--- config.mk ---
export PLATFORM = asap7
export DESIGN_NAME = pong_serve_ctrl
export DESIGN_NICKNAME = d
export VERILOG_FILES = /design/src/rtl/pong_serve_ctrl.sv
export SDC_FILE = /design/constraint.sdc
export NUM_CORES = 1
export LEC_CHECK = 0
export ABC_AREA = 1
export BUFFER_PORTS_ARGS = -buffer_cell BUFx2_ASAP7_75t_R
export CORE_MARGIN = 1
export CORE_UTILIZATION = 50
export CORNER = BC
export CTS_CLUSTER_DIAMETER = 20
export DETAILED_ROUTE_END_ITERATION = 12
export PLACE_DENSITY = 0.71
export SYNTH_ARGS = -nofsm -noshare
export SYNTH_HDL_FRONTEND = slang
export SYNTH_SLANG_ARGS = --single-unit
--- constraint.sdc ---
# times in ps, capacitances in fF
create_clock -name i_Clk -period 270 [get_ports i_Clk]
set_input_delay 81 -clock i_Clk [delete_from_list [all_inputs] [get_ports i_Clk]]
set_output_delay 81 -clock i_Clk [all_outputs]
set_load 1 [all_outputs]
--- src/rtl/pong_serve_ctrl.sv ---
// Pong serve/score controller: owns the game FSM, shadow ball x position, direction and scores.
// All outputs registered (1-cycle latency from inputs); no backpressure. Optional macro SCORE_LIMIT_EN ends the game at p_WIN_SCORE.
module pong_serve_ctrl #(
    parameter int p_H_VISIBLE    = 640,
    parameter int p_BALL_SIZE    = 10,
    parameter int p_SERVE_FRAMES = 60,
    parameter int p_WIN_SCORE    = 9
) (
    input  logic       i_Clk,
    input  logic       i_Rst_n,
    input  logic       i_VReset,
    input  logic       i_Start,
    input  logic       i_HitL,
    input  logic       i_HitR,
    output logic       o_XDir,
    output logic       o_Run,
    output logic [9:0] o_PosX,
    output logic [3:0] o_ScoreL,
    output logic [3:0] o_ScoreR,
    output logic [2:0] o_State
);

    localparam logic [9:0] C_CENTRE = 10'((p_H_VISIBLE - p_BALL_SIZE) / 2);
    localparam logic [9:0] C_XMAX   = 10'(p_H_VISIBLE - p_BALL_SIZE);
    localparam int         C_CW     = $clog2(p_SERVE_FRAMES + 1);
    localparam logic [C_CW-1:0] C_CNT_LAST = C_CW'(p_SERVE_FRAMES - 1);

    typedef enum logic [2:0] {
        S_IDLE     = 3'd0,
        S_SERVE    = 3'd1,
        S_PLAY     = 3'd2,
        S_POINT    = 3'd3,
        S_GAMEOVER = 3'd4
    } state_t;

    state_t            state_q, state_d;
    logic              run_q, run_d;
    logic              xdir_q, xdir_d;
    logic [9:0]        posx_q, posx_d;
    logic [3:0]        score_l_q, score_l_d;
    logic [3:0]        score_r_q, score_r_d;
    logic [C_CW-1:0]   cnt_q, cnt_d;
    logic              hit_l_q, hit_l_d;
    logic              hit_r_q, hit_r_d;
    logic              scorer_r_q, scorer_r_d;
    logic              start_prev_q;
    logic              arm_q;

    logic              start_pulse;
    logic              hit_l_eff;
    logic              hit_r_eff;
    logic [3:0]        score_inc;
    logic              game_won;

    // arm_q masks the first cycle after reset so a start held across release is not an edge
    assign start_pulse = i_Start & ~start_prev_q & arm_q;
    assign hit_l_eff   = hit_l_q | i_HitL;
    assign hit_r_eff   = hit_r_q | i_HitR;
    assign score_inc   = (scorer_r_q ? score_r_q : score_l_q) + 4'd1;

`ifdef SCORE_LIMIT_EN
    assign game_won = (score_inc == 4'(p_WIN_SCORE));
`else
    assign game_won = 1'b0;
`endif

    always_comb begin
        state_d    = state_q;
        xdir_d     = xdir_q;
        posx_d     = posx_q;
        score_l_d  = score_l_q;
        score_r_d  = score_r_q;
        cnt_d      = cnt_q;
        scorer_r_d = scorer_r_q;
        hit_l_d    = i_VReset ? 1'b0 : hit_l_eff;
        hit_r_d    = i_VReset ? 1'b0 : hit_r_eff;

        case (state_q)
            S_IDLE, S_GAMEOVER: begin
                if (start_pulse) begin
                    state_d   = S_SERVE;
                    score_l_d = 4'd0;
                    score_r_d = 4'd0;
                    posx_d    = C_CENTRE;
                    xdir_d    = 1'b1;
                    cnt_d     = '0;
                end
            end
            S_SERVE: begin
                posx_d = C_CENTRE;
                if (i_VReset) begin
                    if (cnt_q == C_CNT_LAST) begin
                        state_d = S_PLAY;
                        cnt_d   = '0;
                    end else begin
                        cnt_d = cnt_q + 1'b1;
                    end
                end
            end
            S_PLAY: begin
                if (i_VReset) begin
                    if (xdir_q) begin
                        if (hit_l_eff) begin
                            xdir_d = 1'b0;
                        end else if (posx_q == 10'd0) begin
                            state_d    = S_POINT;
                            scorer_r_d = 1'b1;
                        end else begin
                            posx_d = posx_q - 10'd1;
                        end
                    end else begin
                        if (hit_r_eff) begin
                            xdir_d = 1'b1;
                        end else if (posx_q == C_XMAX) begin
                            state_d    = S_POINT;
                            scorer_r_d = 1'b0;
                        end else begin
                            posx_d = posx_q + 10'd1;
                        end
                    end
                end
            end
            S_POINT: begin
                if (scorer_r_q) begin
                    score_r_d = score_inc;
                end else begin
                    score_l_d = score_inc;
                end
                if (game_won) begin
                    state_d = S_GAMEOVER;
                end else begin
                    // serve toward the player who just lost the point
                    xdir_d  = scorer_r_q;
                    posx_d  = C_CENTRE;
                    state_d = S_SERVE;
                end
            end
            default: begin
                state_d = S_IDLE;
            end
        endcase

        run_d = (state_d == S_PLAY);
    end

    always_ff @(posedge i_Clk) begin
        if (!i_Rst_n) begin
            state_q      <= S_IDLE;
            run_q        <= 1'b0;
            xdir_q       <= 1'b1;
            posx_q       <= C_CENTRE;
            score_l_q    <= 4'd0;
            score_r_q    <= 4'd0;
            cnt_q        <= '0;
            hit_l_q      <= 1'b0;
            hit_r_q      <= 1'b0;
            scorer_r_q   <= 1'b0;
            start_prev_q <= 1'b0;
            arm_q        <= 1'b0;
        end else begin
            state_q      <= state_d;
            run_q        <= run_d;
            xdir_q       <= xdir_d;
            posx_q       <= posx_d;
            score_l_q    <= score_l_d;
            score_r_q    <= score_r_d;
            cnt_q        <= cnt_d;
            hit_l_q      <= hit_l_d;
            hit_r_q      <= hit_r_d;
            scorer_r_q   <= scorer_r_d;
            start_prev_q <= i_Start;
            arm_q        <= 1'b1;
        end
    end

    assign o_State  = state_q;
    assign o_Run    = run_q;
    assign o_XDir   = xdir_q;
    assign o_PosX   = posx_q;
    assign o_ScoreL = score_l_q;
    assign o_ScoreR = score_r_q;

endmodule

==> results.md, run 1 <==
Timing:
- The worst slew slack as a fraction of its limit is 80.36%.
- The minimum setup slack in the final design is 48.54 ps.
- For the pin with the worst max-slew slack, the measured transition is 62.85 ps.
- The setup total negative slack is 0 ps.
- The number of max-slew violations in the final report is 0.
- The total count of hold-check failures in the final report came to 0.
- The worst path uses 82.02% of the clock period.
- The final-report setup violation count is 0.
- The worst clock skew is 4.634 ps.
- The minimum period implied by the final worst setup slack is 221.5 ps.
- Setup repair after global routing left no endpoint under its margin.
- Final hold analysis gives a worst-case slack of approximately 37 ps.
- Static timing analysis puts the maximum clock frequency at between 4000 and 5000 MHz.

Yosys:
- After technology mapping, the gate count stands at 280.
- Of the total synthesized cell area, the portion taken by AND, OR, NAND and NOR gates is 28.91%.
- The portion of synthesized cell area occupied by the leading cell type is 29.42%.
- When the netlist entered floorplanning its net count stood at between 200 and 300.
- The synthesized design contains 34 register bits.
- For this run, the number of Yosys warnings is 1.
- The adder and majority gate portion of the synthesized area is less than 1%.
- Summing the areas of all xor and xnor instances in the mapped netlist gives 7.140% of the synthesized area.
- The top cell type by total area after synthesis is DFFHQNx1.
- The synthesized cell area is between 30 and 40 um2.
- By area, the combinational part of the netlist is dominated by simple AND/OR/NAND/NOR gates.
- The compound-cell area share of the yosys netlist is between 20% and 30%.
- Ranked by total cell area, the synthesized netlist is headed by DFFHQNx1 (29%), AOI21x1 (8.0%), NAND2x1 (7.8%).
- Synthesis instantiated 30 different standard cells from the library.
- Sequential elements use 29.42% of the synthesized area.
- Averaged over all synthesized cells, the footprint is 0.1203 um2.

CTS:
- The cts-stage hold buffer count is 0.
- After clock tree synthesis, the repair step resized 0 gates.
- CTS placed an instance of BUFx2 at the clock tree root.
- After clock tree synthesis, the clock-pin slew on the worst setup and hold paths is 27 ps.
- The clock reaches the later pin of the worst-skew pair after 40 ps.
- The number of sinks driven by the clock tree is 34.
- The buffers inserted during post-CTS setup optimization is 0.
- The number of buffers on the longest clock path is 2.
- TritonCTS built the clock tree.
- The number of clock buffers added by TritonCTS is 5.
- The H-tree depth is 2.

Job:
- The number of max-capacitance violations reported is 0.

Global route:
- The maximum number of pins on one net before global-route repair is 19.
- The remaining global-route overflow is 0.
- The number of global-route vias before repair is about 2.2k.
- Global routing used 7.485% of the available tracks across all layers.
- The wire length of the first global-routing pass is 978 um.

Routing:
- The ratio of routed vias to standard cells is 6.214.
- In the routed design, unresolved DRC markers number 0.
- Summing over every cut layer, the via total after detailed routing is 2,318.
- The wire length on M4 is 46 um.
- In this run the remaining antenna-violating nets after routing total 0.
- In the detailed route, the total length drawn on M3 is 278 um.
- The post-detailed-routing wire length is 582 um.
- The average detailed-routed wire length per instance is ~1.6 um.
- In this run, the number of DRC markers left after iteration 0 of detailed routing was between 40 and 50.
- Before antenna repair, the detailed router went through 2 iterations.
- The routed length on M2 is 239 um.

Cells and area:
- The layout filler cell count is roughly 380.
- The area overhead of the layout relative to synthesis is 11.47%.
- The most common cell after layout, fill and taps aside is INVx1.
- Of the cells placed in the final design, the portion with a size suffix greater than 1 is a little under a third.
- The final-stage net count is 319.
- The number of antenna diodes in the final layout is 0.
- Leaving out fill and tap cells, the most frequent cells in the layout are INVx1 (41), DFFHQNx1 (34), BUFx2 (33).
- The count of placed standard cells in the final layout, fillers left out is 373.
- The cell area after layout is 37.56 um2.

Critical path:
- Walking the worst path, the cells encountered are INVx1 -> BUFx2.
- Data arrives at the worst endpoint at 140 ps.
- The endpoint of the lowest-slack register-to-register path is o_PosX[3]$_SDFFE_PN1P_.
- The worst register-to-register path has a setup slack of 53 ps.
- For the worst flop-to-flop path, the logic depth is 9.
- In this run the critical register-to-register path is launched from o_PosX[0]$_SDFFE_PN1P_.
- The last element of the critical path is o_PosX[1].
- Tracing the worst setup path back leads to its startpoint at o_PosX[1]$_SDFFE_PN1P_.
- STA classifies the critical path startpoint as a register.
- STA classifies the critical path endpoint as an output port.
- The kind of critical path is reg -> out.
- The slowest stage cell on the critical path is DFFHQNx1.
- The delay of the slowest cell on the worst path is 56 ps.
- For the worst setup path, the data required time is 189 ps.
- The maximum fanout encountered on the critical timing path is 5.

Die:
- The cell row count is 30.
- The die covers 104.2 um2.
- The initial core utilization is roughly half.
- The die is around 10 um tall.
- For this design the top-level I/O count stands at 29.
- The total area inside the core boundary comes to 66.05 um2.
- The die boundary width is 10.21 um.

Min path:
- The worst hold path belongs to the class reg -> reg.

Place:
- The pre-CTS setup slack is around 32 ps.
- In this run the tool buffered the top-level ports with 28 buffer cells.
- The placed wire-length estimate after detailed placement is between 400 and 500 um.
- The cell count after placement is 365.
- The congestion estimate from routability-driven global placement came to 0.5743.
- The placed instance area is 36.95 um2.

Status:
- The flow ran to the end, and the final reports show no timing, DRC or antenna violations.

Power:
- The static leakage is about 24 nW.
- The largest vdd supply drop is between 0.003 and 0.004 V.
- For this design the ratio of total power to cell area is 11,130 nW/um2.
[report_power, final]
group	internal (mW)	switching (mW)	total, mW
Combinational	0.0425	0.0551	0.0977
Clock	0.0325	0.0759	0.108
Sequential	0.201	0.0112	0.212
Total	0.276	0.142	0.418
[cells by family (layout without fill, tap and decap cells)]
group | Yosys count | in the layout
AO/OA/AOI/OAI | 78 | 78
XOR/XNOR | 15 | 15
adder cells (fa/ha/maj) | 1 | 1
buffers and inverters | 55 | 88
flip-flops | 34 | 34
AND/OR/NAND/NOR | 97 | 97
[flip-flops by register name, summed over array words and instances, names as in the netlist, 3 cells and up]
register and cells:
o_State 3, o_PosX 10, o_ScoreR 4, o_ScoreL 4
cnt_q 6
[cell type report]
cell class                 count  area [um2]  share of cell area [%]
multi-input combinational    191       20.60                   54.85
inverter                      48       2.289                   6.095
clock buffer                   5      0.3645                  0.9705
tap                           60       1.750                   4.658
clock inverter                 3      0.2479                  0.6599
timing repair buffer          32       2.391                   6.366
sequential                    34       9.914                   26.40
[critical path, delay by kind of cell, from the launching register on]
family | cells | cell delay [ps]
buffers and inverters | 2 | 45
flip-flops | 1 | 56
[synthesized netlist by cell type]
library cell / count
OR3x1: 1
BUFx6f: 2
INVx1: 41
AND3x4: 1
OAI21x1: 18
AND4x1: 5
NOR2x1: 12
INVx4: 3
NAND2x1: 30
OR2x2: 3
NAND3x1: 8
INVx2: 4
NOR3x1: 1
AOI21x1: 23
OA21x2: 8
XOR2x2: 10
AND2x2: 17
BUFx2: 3
BUFx4f: 1
NOR2x2: 4
OA211x2: 2
BUFx12f: 1
XNOR2x2: 5
FAx1: 1
AND3x1: 12
AND2x4: 1
NAND2x2: 2
AOI22x1: 1
DFFHQNx1: 34
AO21x1: 26
[stage by stage]
step,util (%),power [mW]
6_report,56.87,0.4179
5_1_grt,56.87,0.4300
4_1_cts,56.87,0.4184
3_5_place_dp,55.94,0.3172
3_3_place_gp,55.94,0.3166
2_1_floorplan,-,0.2997
[per-layer routing]
metal | share of wire [%] | track usage (%)
M6 | 0 | 0
M5 | 3.1 | 2.002
M2 | 41 | 17.48
M4 | 7.9 | 2.484
M3 | 48 | 14.48
M7 | 0 | 0
[worst min-delay path by stage]
stage | startpoint | end | slack, ps | cells after the start
final | cnt_q[3]$_SDFFE_PN0P_ | cnt_q[3]$_SDFFE_PN0P_ | 37 | 1
after floorplan | cnt_q[3]$_SDFFE_PN0P_ | cnt_q[3]$_SDFFE_PN0P_ | 35 | 1
after CTS | cnt_q[3]$_SDFFE_PN0P_ | cnt_q[3]$_SDFFE_PN0P_ | 37 | 1
after detailed placement | cnt_q[3]$_SDFFE_PN0P_ | cnt_q[3]$_SDFFE_PN0P_ | 36 | 1
after global placement | cnt_q[3]$_SDFFE_PN0P_ | cnt_q[3]$_SDFFE_PN0P_ | 36 | 1
after global routing | cnt_q[3]$_SDFFE_PN0P_ | cnt_q[3]$_SDFFE_PN0P_ | 39 | 1
Note: power is estimated with default switching activity, not from simulation.
==> run 2: changes to the inputs <==
==> constraint.sdc (replaced) <==
# times in ps, capacitances in fF
create_clock -name i_Clk -period 226 [get_ports i_Clk]
set_input_delay 67.8 -clock i_Clk [delete_from_list [all_inputs] [get_ports i_Clk]]
set_output_delay 67.8 -clock i_Clk [all_outputs]
set_load 1 [all_outputs]
==> run 2 against run 1 <==
Net effect:
- total power rose by 41%
- largest cell class unchanged
- largest power group unchanged
- design area rose by 3.1%
- hold slack improved by 0.14 ps
- die area did not move
- via count barely moved
==> results.md, run 2 (synthesized netlist as in run 1, its figures left out) <==
CTS:
- The clock transition at the registers of the reported paths came to 26 ps (about the same).
- The clock insertion delay at the later pin of the skew report is 39 ps (about the same).
- TritonCTS built the clock tree.
- The number of sinks driven by the clock tree was 34 (unchanged).
- The quantity of gates resized following cts is 0 (unchanged).
- The number of buffers added by the clock tree synthesis step came to 5 (unchanged).
- The H-tree depth is 2 (unchanged).
- The number of buffers on the longest clock path is 2 (unchanged).
- The cts-stage hold buffer count was 0 (unchanged).
- The root buffer cell is BUFx2.
- The buffers inserted during post-CTS setup optimization came to 0 (unchanged).

Die:
- The initial core utilization came to 51.02% (unchanged).
- The I/O pin count came to 29 (unchanged).
- The cell row count came to 30 (unchanged).
- The die outline area was 104.2 um2 (unchanged).
- The die height is 10.21 um (unchanged).
- The die boundary width is 10.21 um (unchanged).
- The placeable core region came to 66.05 um2 (unchanged).

Timing:
- The setup total negative slack was 0 ps (unchanged).
- The worst clock skew is 3.655 ps (-0.9790 ps).
- The final-report setup violation count is 0 (unchanged).
- Subtracting the final worst setup slack from the clock period gives roughly 220 ps.
- Setup repair after global routing left no endpoint under its margin.
- The achievable clock frequency is ~4500 MHz.
- The slew of the pin with the lowest slew margin came to 62.37 ps (-0.4776 ps).
- The number of max-slew violations in the final report is 0 (unchanged).
- The worst slew slack as a fraction of its limit is 80.51% (+0.15 points).
- The total count of hold-check failures in the final report is 0 (unchanged).
- The final critical path takes up between 90% and 100% of the cycle.
- The worst hold margin is 37.00 ps (+0.1360 ps).

Global route:
- The wire length of the first global-routing pass was 950 um (-2.9%).
- The maximum number of pins on one net before global-route repair is 19 (unchanged).
- The number of global-route vias before repair was 2,131 (-2.8%).
- The remaining global-route overflow came to 0 (unchanged).
- The overall global routing resource usage was 7.201% (-0.28 points).

Routing:
- The count of TritonRoute iterations in the first routing pass is 3 (+1).
- The wire length on M4 is 42 um (-8.7%).
- The number of design rule violations left after detail routing is 0 (unchanged).
- The post-detailed-routing wire length was 568 um (-2.4%).
- The routed length on M2 is 243 um (+1.7%).
- The initial detailed-routing violation count is 35 (-20%).
- The remaining antenna violation count after routing is 0 (unchanged).
- The wire length on M3 is 261 um (-6.1%).
- The routed via count is 2,316 (-0.086%).
- The average detailed-routed wire length per instance was 1.499 um (-4.0%).
- The ratio of routed vias to standard cells is 6.111 (-1.7%).

Critical path:
- The kind of critical path is reg -> out.
- The startpoint identified for the worst register-to-register timing path is o_PosX[0]$_SDFFE_PN1P_.
- The worst setup path is captured at an output port.
- The register-to-register setup slack is 20 ps (-33 ps).
- The critical path data required time is 158 ps (-31 ps).
- The critical path arrival is 153 ps (+12 ps).
- The last element of the critical path is o_XDir.
- The endpoint of the lowest-slack register-to-register path is o_PosX[4]$_SDFFE_PN1P_.
- The maximum fanout encountered on the critical timing path is 18 (+13).
- Tracing the worst setup path back leads to its startpoint at o_XDir$_SDFFE_PN1P_.
- The number of cells traversed by the worst register-to-register path is 8 (-1).
- The launching element type of the critical path is a register.

Job:
- The number of max-capacitance violations reported was 0 (unchanged).

Cells and area:
- The final-stage net count is 325 (+1.9%).
- In the layout the commonest cells are INVx1 (41), DFFHQNx1 (34), BUFx2 (33).
- The area occupied by registers is 9.914 um2 (unchanged).
- The layout filler cell count is 366 (-3.9%).
- The area growth from synthesis to layout is 14.97%.
- The proportion of layout cells with a drive suffix above 1 is 33.23% (+1.3 points).
- The number of flip-flops in the largest register came to 10 (unchanged).
- The multi-input logic area is 20.60 um2 (unchanged).
- The count of antenna diodes in the layout was 0 (unchanged).
- The count of placed standard cells in the final layout, fillers left out was 379 (+1.6%).
- The library cell used most frequently in the layout, excluding fill and tap cells, is INVx1.

Place:
- The placed wire-length estimate after detailed placement is 450.9 um (-4.4%).
- The cell count after placement came to 371 (+1.6%).
- The count of buffers inserted at the top-level ports was 28 (unchanged).
- The final weighted congestion in routability-driven placement is 0.5389 (-6.2%).

Min path:
- The critical hold path startpoint is cnt_q[3]$_SDFFE_PN0P_.
- The path class of the lowest-slack min-delay path is reg -> reg.

Power:
- The static leakage is 25.75 nW (+5.3%).
- The largest vdd supply drop came to 0.003741 V (+13%).
- The power density relative to cell area is 15,160 nW/um2 (+36%).

Status:
- The flow ran to the end, and the final reports show no timing, DRC or antenna violations.
-- run 2: worst min path at each step --
stage | end | depth (start not counted)
floorplan | cnt_q[3]$_SDFFE_PN0P_ | 1
global placement | cnt_q[3]$_SDFFE_PN0P_ | 1
detailed placement | cnt_q[3]$_SDFFE_PN0P_ | 1
CTS | cnt_q[3]$_SDFFE_PN0P_ | 1
global route | start_prev_q$_SDFF_PN0_ | 2
finish | cnt_q[3]$_SDFFE_PN0P_ | 1
-- run 2: worst max-delay path: stages (launching register included) --
cell      delay (ps)
DFFHQNx1          43
BUFx6f            23
INVx2             23
BUFx2             19
-- run 2: stage by stage --
step / cell area [um2] / worst slack [ps] / util (%) / power [mW]
2_1_floorplan: 33.69 / 12.11 / - / 0.3581
3_3_place_gp: 37.59 / 8.760 / 56.91 / 0.3829
3_5_place_dp: 37.59 / 7.189 / 56.91 / 0.3835
4_1_cts: 38.74 / 7.829 / 58.65 / 0.5896
5_1_grt: 38.74 / 1.860 / 58.65 / 0.6030
6_report: 38.74 / 5.442 / 58.65 / 0.5874
-- run 2: area by class of cell --
class	count	share of cell area, %
multi-input combinational	191	53.18
sequential	34	25.59
timing repair buffer	38	7.828
inverter	48	5.909
tap	60	4.516
clock buffer	8	2.973
-- run 2: report_power, final --
group	internal [mW]	total (mW)	switching (mW)	leakage [nW]
Clock	0.129	0.213	0.0841	0.989
Combinational	0.0547	0.123	0.0684	19.4
Sequential	0.240	0.251	0.0117	5.32
-- run 2: layer usage --
| metal | part of all wire [%] | global-route usage (%) | up-vias |
|---|---|---|---|
| M2 | 43 | 17.24 | 1235 |
| M4 | 7.4 | 2.404 | 21 |
| M1 | - | - | 972 |
| M3 | 46 | 13.46 | 88 |
| M7 | 0 | 0 | - |
| M5 | 3.5 | 2.043 | 0 |
| M6 | 0 | 0 | 0 |
==> run 3: changes to the inputs <==
--- a/config.mk
+++ b/config.mk
@@ -13,6 +13,7 @@
 export CTS_CLUSTER_DIAMETER = 20
 export DETAILED_ROUTE_END_ITERATION = 12
 export PLACE_DENSITY = 0.71
+export REMOVE_ABC_BUFFERS = 1
 export SYNTH_ARGS = -nofsm -noshare
 export SYNTH_HDL_FRONTEND = slang
 export SYNTH_SLANG_ARGS = --single-unit
==> run 3 against run 2 <==
Net effect:
- critical path type unchanged
- largest power group unchanged
- total power decreased by 14%
- setup slack improved by 9.5 ps
- final cell count unchanged
- global-route usage increased by 0.19 points
- design area decreased by 1.5%
==> results.md, run 3 (synthesized netlist as in run 1, its figures left out) <==
Timing:
- The worst slew slack as a fraction of its limit is 80.79% (+0.29 points).
- The worst clock skew is 3.949 ps (+0.2940 ps).
- The setup total negative slack is 0 ps (unchanged).
- Setup repair after global routing left no endpoint under its margin.
- The achievable clock frequency came to 4739 MHz (+4.5%).
- The slew of the pin with the lowest slew margin was 61.46 ps (-0.9152 ps).
- The number of max-slew violations in the final report came to 0 (unchanged).
- The minimum period implied by the final worst setup slack came to 211.0 ps (-9.532 ps).
- The final clock period utilization by the worst path is 93.37% (-4.2 points).
- The final-report setup violation count is 0 (unchanged).
- The total count of hold-check failures in the final report is 0 (unchanged).

Critical path:
- The delay of the slowest cell on the worst path is 47 ps (+4 ps).
- The launching element type of the critical path is a register.
- In this design, the largest share of critical-path delay is due to buffers and inverters.
- The slowest stage cell on the critical path is DFFHQNx1.
- Traced cell by cell, the critical path runs through BUFx3 -> INVx2 -> BUFx2.
- The worst setup path is captured at an output port.
- The maximum fanout encountered on the critical timing path is 8 (-10).
- The setup path with the least slack is of type reg -> out.
- The number of buffer and inverter instances along the worst setup path is 3 (unchanged).
- The critical path data required time came to 158 ps (about the same).
- The critical path arrival is 143 ps (-10 ps).

CTS:
- The clock transition at the registers of the reported paths is 29 ps (+2 ps).
- The cts-stage hold buffer count was 0 (unchanged).
- The quantity of gates resized following cts is 0 (unchanged).
- The tree is rooted in a BUFx2.
- The number of buffers on the longest clock path is 2 (unchanged).
- The clock insertion delay at the later pin of the skew report is 40 ps (about the same).
- The buffers inserted during post-CTS setup optimization is 0 (unchanged).
- The H-tree depth is 2 (unchanged).
- The number of buffers added by the clock tree synthesis step came to 5 (unchanged).
- The number of sinks driven by the clock tree came to 34 (unchanged).
- TritonCTS built the clock tree.

Cells and area:
- The layout filler cell count was 388 (+6.0%).
- The count of antenna diodes in the layout is 0 (unchanged).
- The count of placed standard cells in the final layout, fillers left out is 379 (unchanged).
- The library cells used most frequently in the layout, excluding fill and tap cells, are INVx1 (41), DFFHQNx1 (34), BUFx2 (33).
- The number of flip-flops in the largest register is 10 (unchanged).
- The area growth from synthesis to layout is 13.20%.
- The final-stage net count is 325 (unchanged).
- The area occupied by registers is 9.914 um2 (unchanged).
- The multi-input logic area is 20.60 um2 (unchanged).
- The proportion of layout cells with a drive suffix above 1 is 33.23% (unchanged).
- The library cell used most frequently in the layout, excluding fill and tap cells, is INVx1.

Routing:
- The ratio of routed vias to standard cells is 6.079 (-0.52%).
- The wire length on M3 is 263 um (+0.77%).
- The routed via count is 2,304 (-0.52%).
- The remaining antenna violation count after routing came to 0 (unchanged).
- The count of TritonRoute iterations in the first routing pass is 3 (unchanged).
- The number of design rule violations left after detail routing came to 0 (unchanged).
- The average detailed-routed wire length per instance is 1.515 um (+1.1%).
- The post-detailed-routing wire length is 574 um (+1.1%).
- The routed length on M2 was 246 um (+1.2%).
- The initial detailed-routing violation count is 40 (+14%).
- The wire length on M4 is 47 um (+12%).

Die:
- The I/O pin count is 29 (unchanged).
- The die outline area is 104.2 um2 (unchanged).
- The placeable core region is 66.05 um2 (unchanged).
- The die boundary width came to 10.21 um (unchanged).
- The initial core utilization is 51.02% (unchanged).
- The die height is 10.21 um (unchanged).
- The cell row count came to 30 (unchanged).

Place:
- The final weighted congestion in routability-driven placement came to 0.5378 (-0.20%).
- The count of buffers inserted at the top-level ports is 28 (unchanged).
- The cell count after placement was 371 (unchanged).
- The placed wire-length estimate after detailed placement is 454.4 um (+0.78%).

Power:
- The static leakage came to 25.10 nW (-2.5%).
- The largest vdd supply drop came to 0.002984 V (-20%).
- The power density relative to cell area was 13,190 nW/um2 (-13%).

Global route:
- The maximum number of pins on one net before global-route repair was 17 (-2).
- The number of global-route vias before repair is 2,212 (+3.8%).
- The wire length of the first global-routing pass is 972 um (+2.3%).
- The remaining global-route overflow is 0 (unchanged).
- The overall global routing resource usage is 7.391% (+0.19 points).

Job:
- The number of max-capacitance violations reported is 0 (unchanged).

Status:
- The flow ran to the end, and the final reports show no timing, DRC or antenna violations.

Min path:
- The path class of the lowest-slack min-delay path is reg -> reg.
==> run 3: cell types whose count changed in the layout (fill, tap and decap cells not counted) <==
| cell | change |
|---|---|
| BUFx3 | +1 |
| BUFx12 | -1 |
| INVx3 | +2 |
| BUFx6f | -1 |
| INVx5 | +1 |
| BUFx24 | -1 |
| BUFx4f | -1 |
==> run 3: worst register-to-register path, delay by kind of cell (launching register included) <==
kind	cells	stage delay, ps
simple gates	5	62
compound gates	3	50
buf+inv	1	24
flops	1	63
==> run 3: layout make-up <==
| cell class | count | share of cell area (%) |
|---|---|---|
| multi-input cells | 191 | 54.01 |
| clock buffers | 5 | 0.9557 |
| flip-flops and latches | 34 | 25.99 |
| clock inverters | 3 | 0.6498 |
| well taps | 60 | 4.587 |
| repair buffers | 38 | 7.798 |
| inverters | 48 | 6.002 |
==> run 3: final timing paths <==
path              slack [ps]  depth (start not counted)                      to                    from
setup reg to reg          18                          9  o_PosX[3]$_SDFFE_PN1P_  o_PosX[0]$_SDFFE_PN1P_
setup / recovery          15                          3                  o_XDir     o_XDir$_SDFFE_PN1P_
hold / removal            38                          1   cnt_q[3]$_SDFFE_PN0P_   cnt_q[3]$_SDFFE_PN0P_
hold reg to reg           38                          1   cnt_q[3]$_SDFFE_PN0P_   cnt_q[3]$_SDFFE_PN0P_
==> run 3: where the power goes <==
group | internal [mW] | switching [mW]
Sequential | 0.240 | 0.0127
Clock | 0.0389 | 0.0903
Combinational | 0.0546 | 0.0671
Total | 0.333 | 0.170
==> run 3: per-layer routing <==
layer,GRT usage (%),vias to the layer above,part of all wire (%)
M7,0,-,0
M6,0,0,0
M5,1.835,0,2.8
M4,2.644,18,8.2
M3,13.68,86,46
M2,17.98,1228,43
M1,-,972,-
==> run 3: per-stage QoR <==
stage	instance area [um2]	hold WS [ps]	util (%)	total power, mW	worst slack (ps)
floorplan	32.81	35.12	-	0.3545	-28.81
global placement	37.53	36.24	56.82	0.3829	9.161
detailed placement	37.53	36.32	56.82	0.3834	6.463
CTS	38.14	37.59	57.75	0.5055	14.07
global route	38.14	38.33	57.75	0.5179	9.769
finish	38.14	37.56	57.75	0.5033	14.97
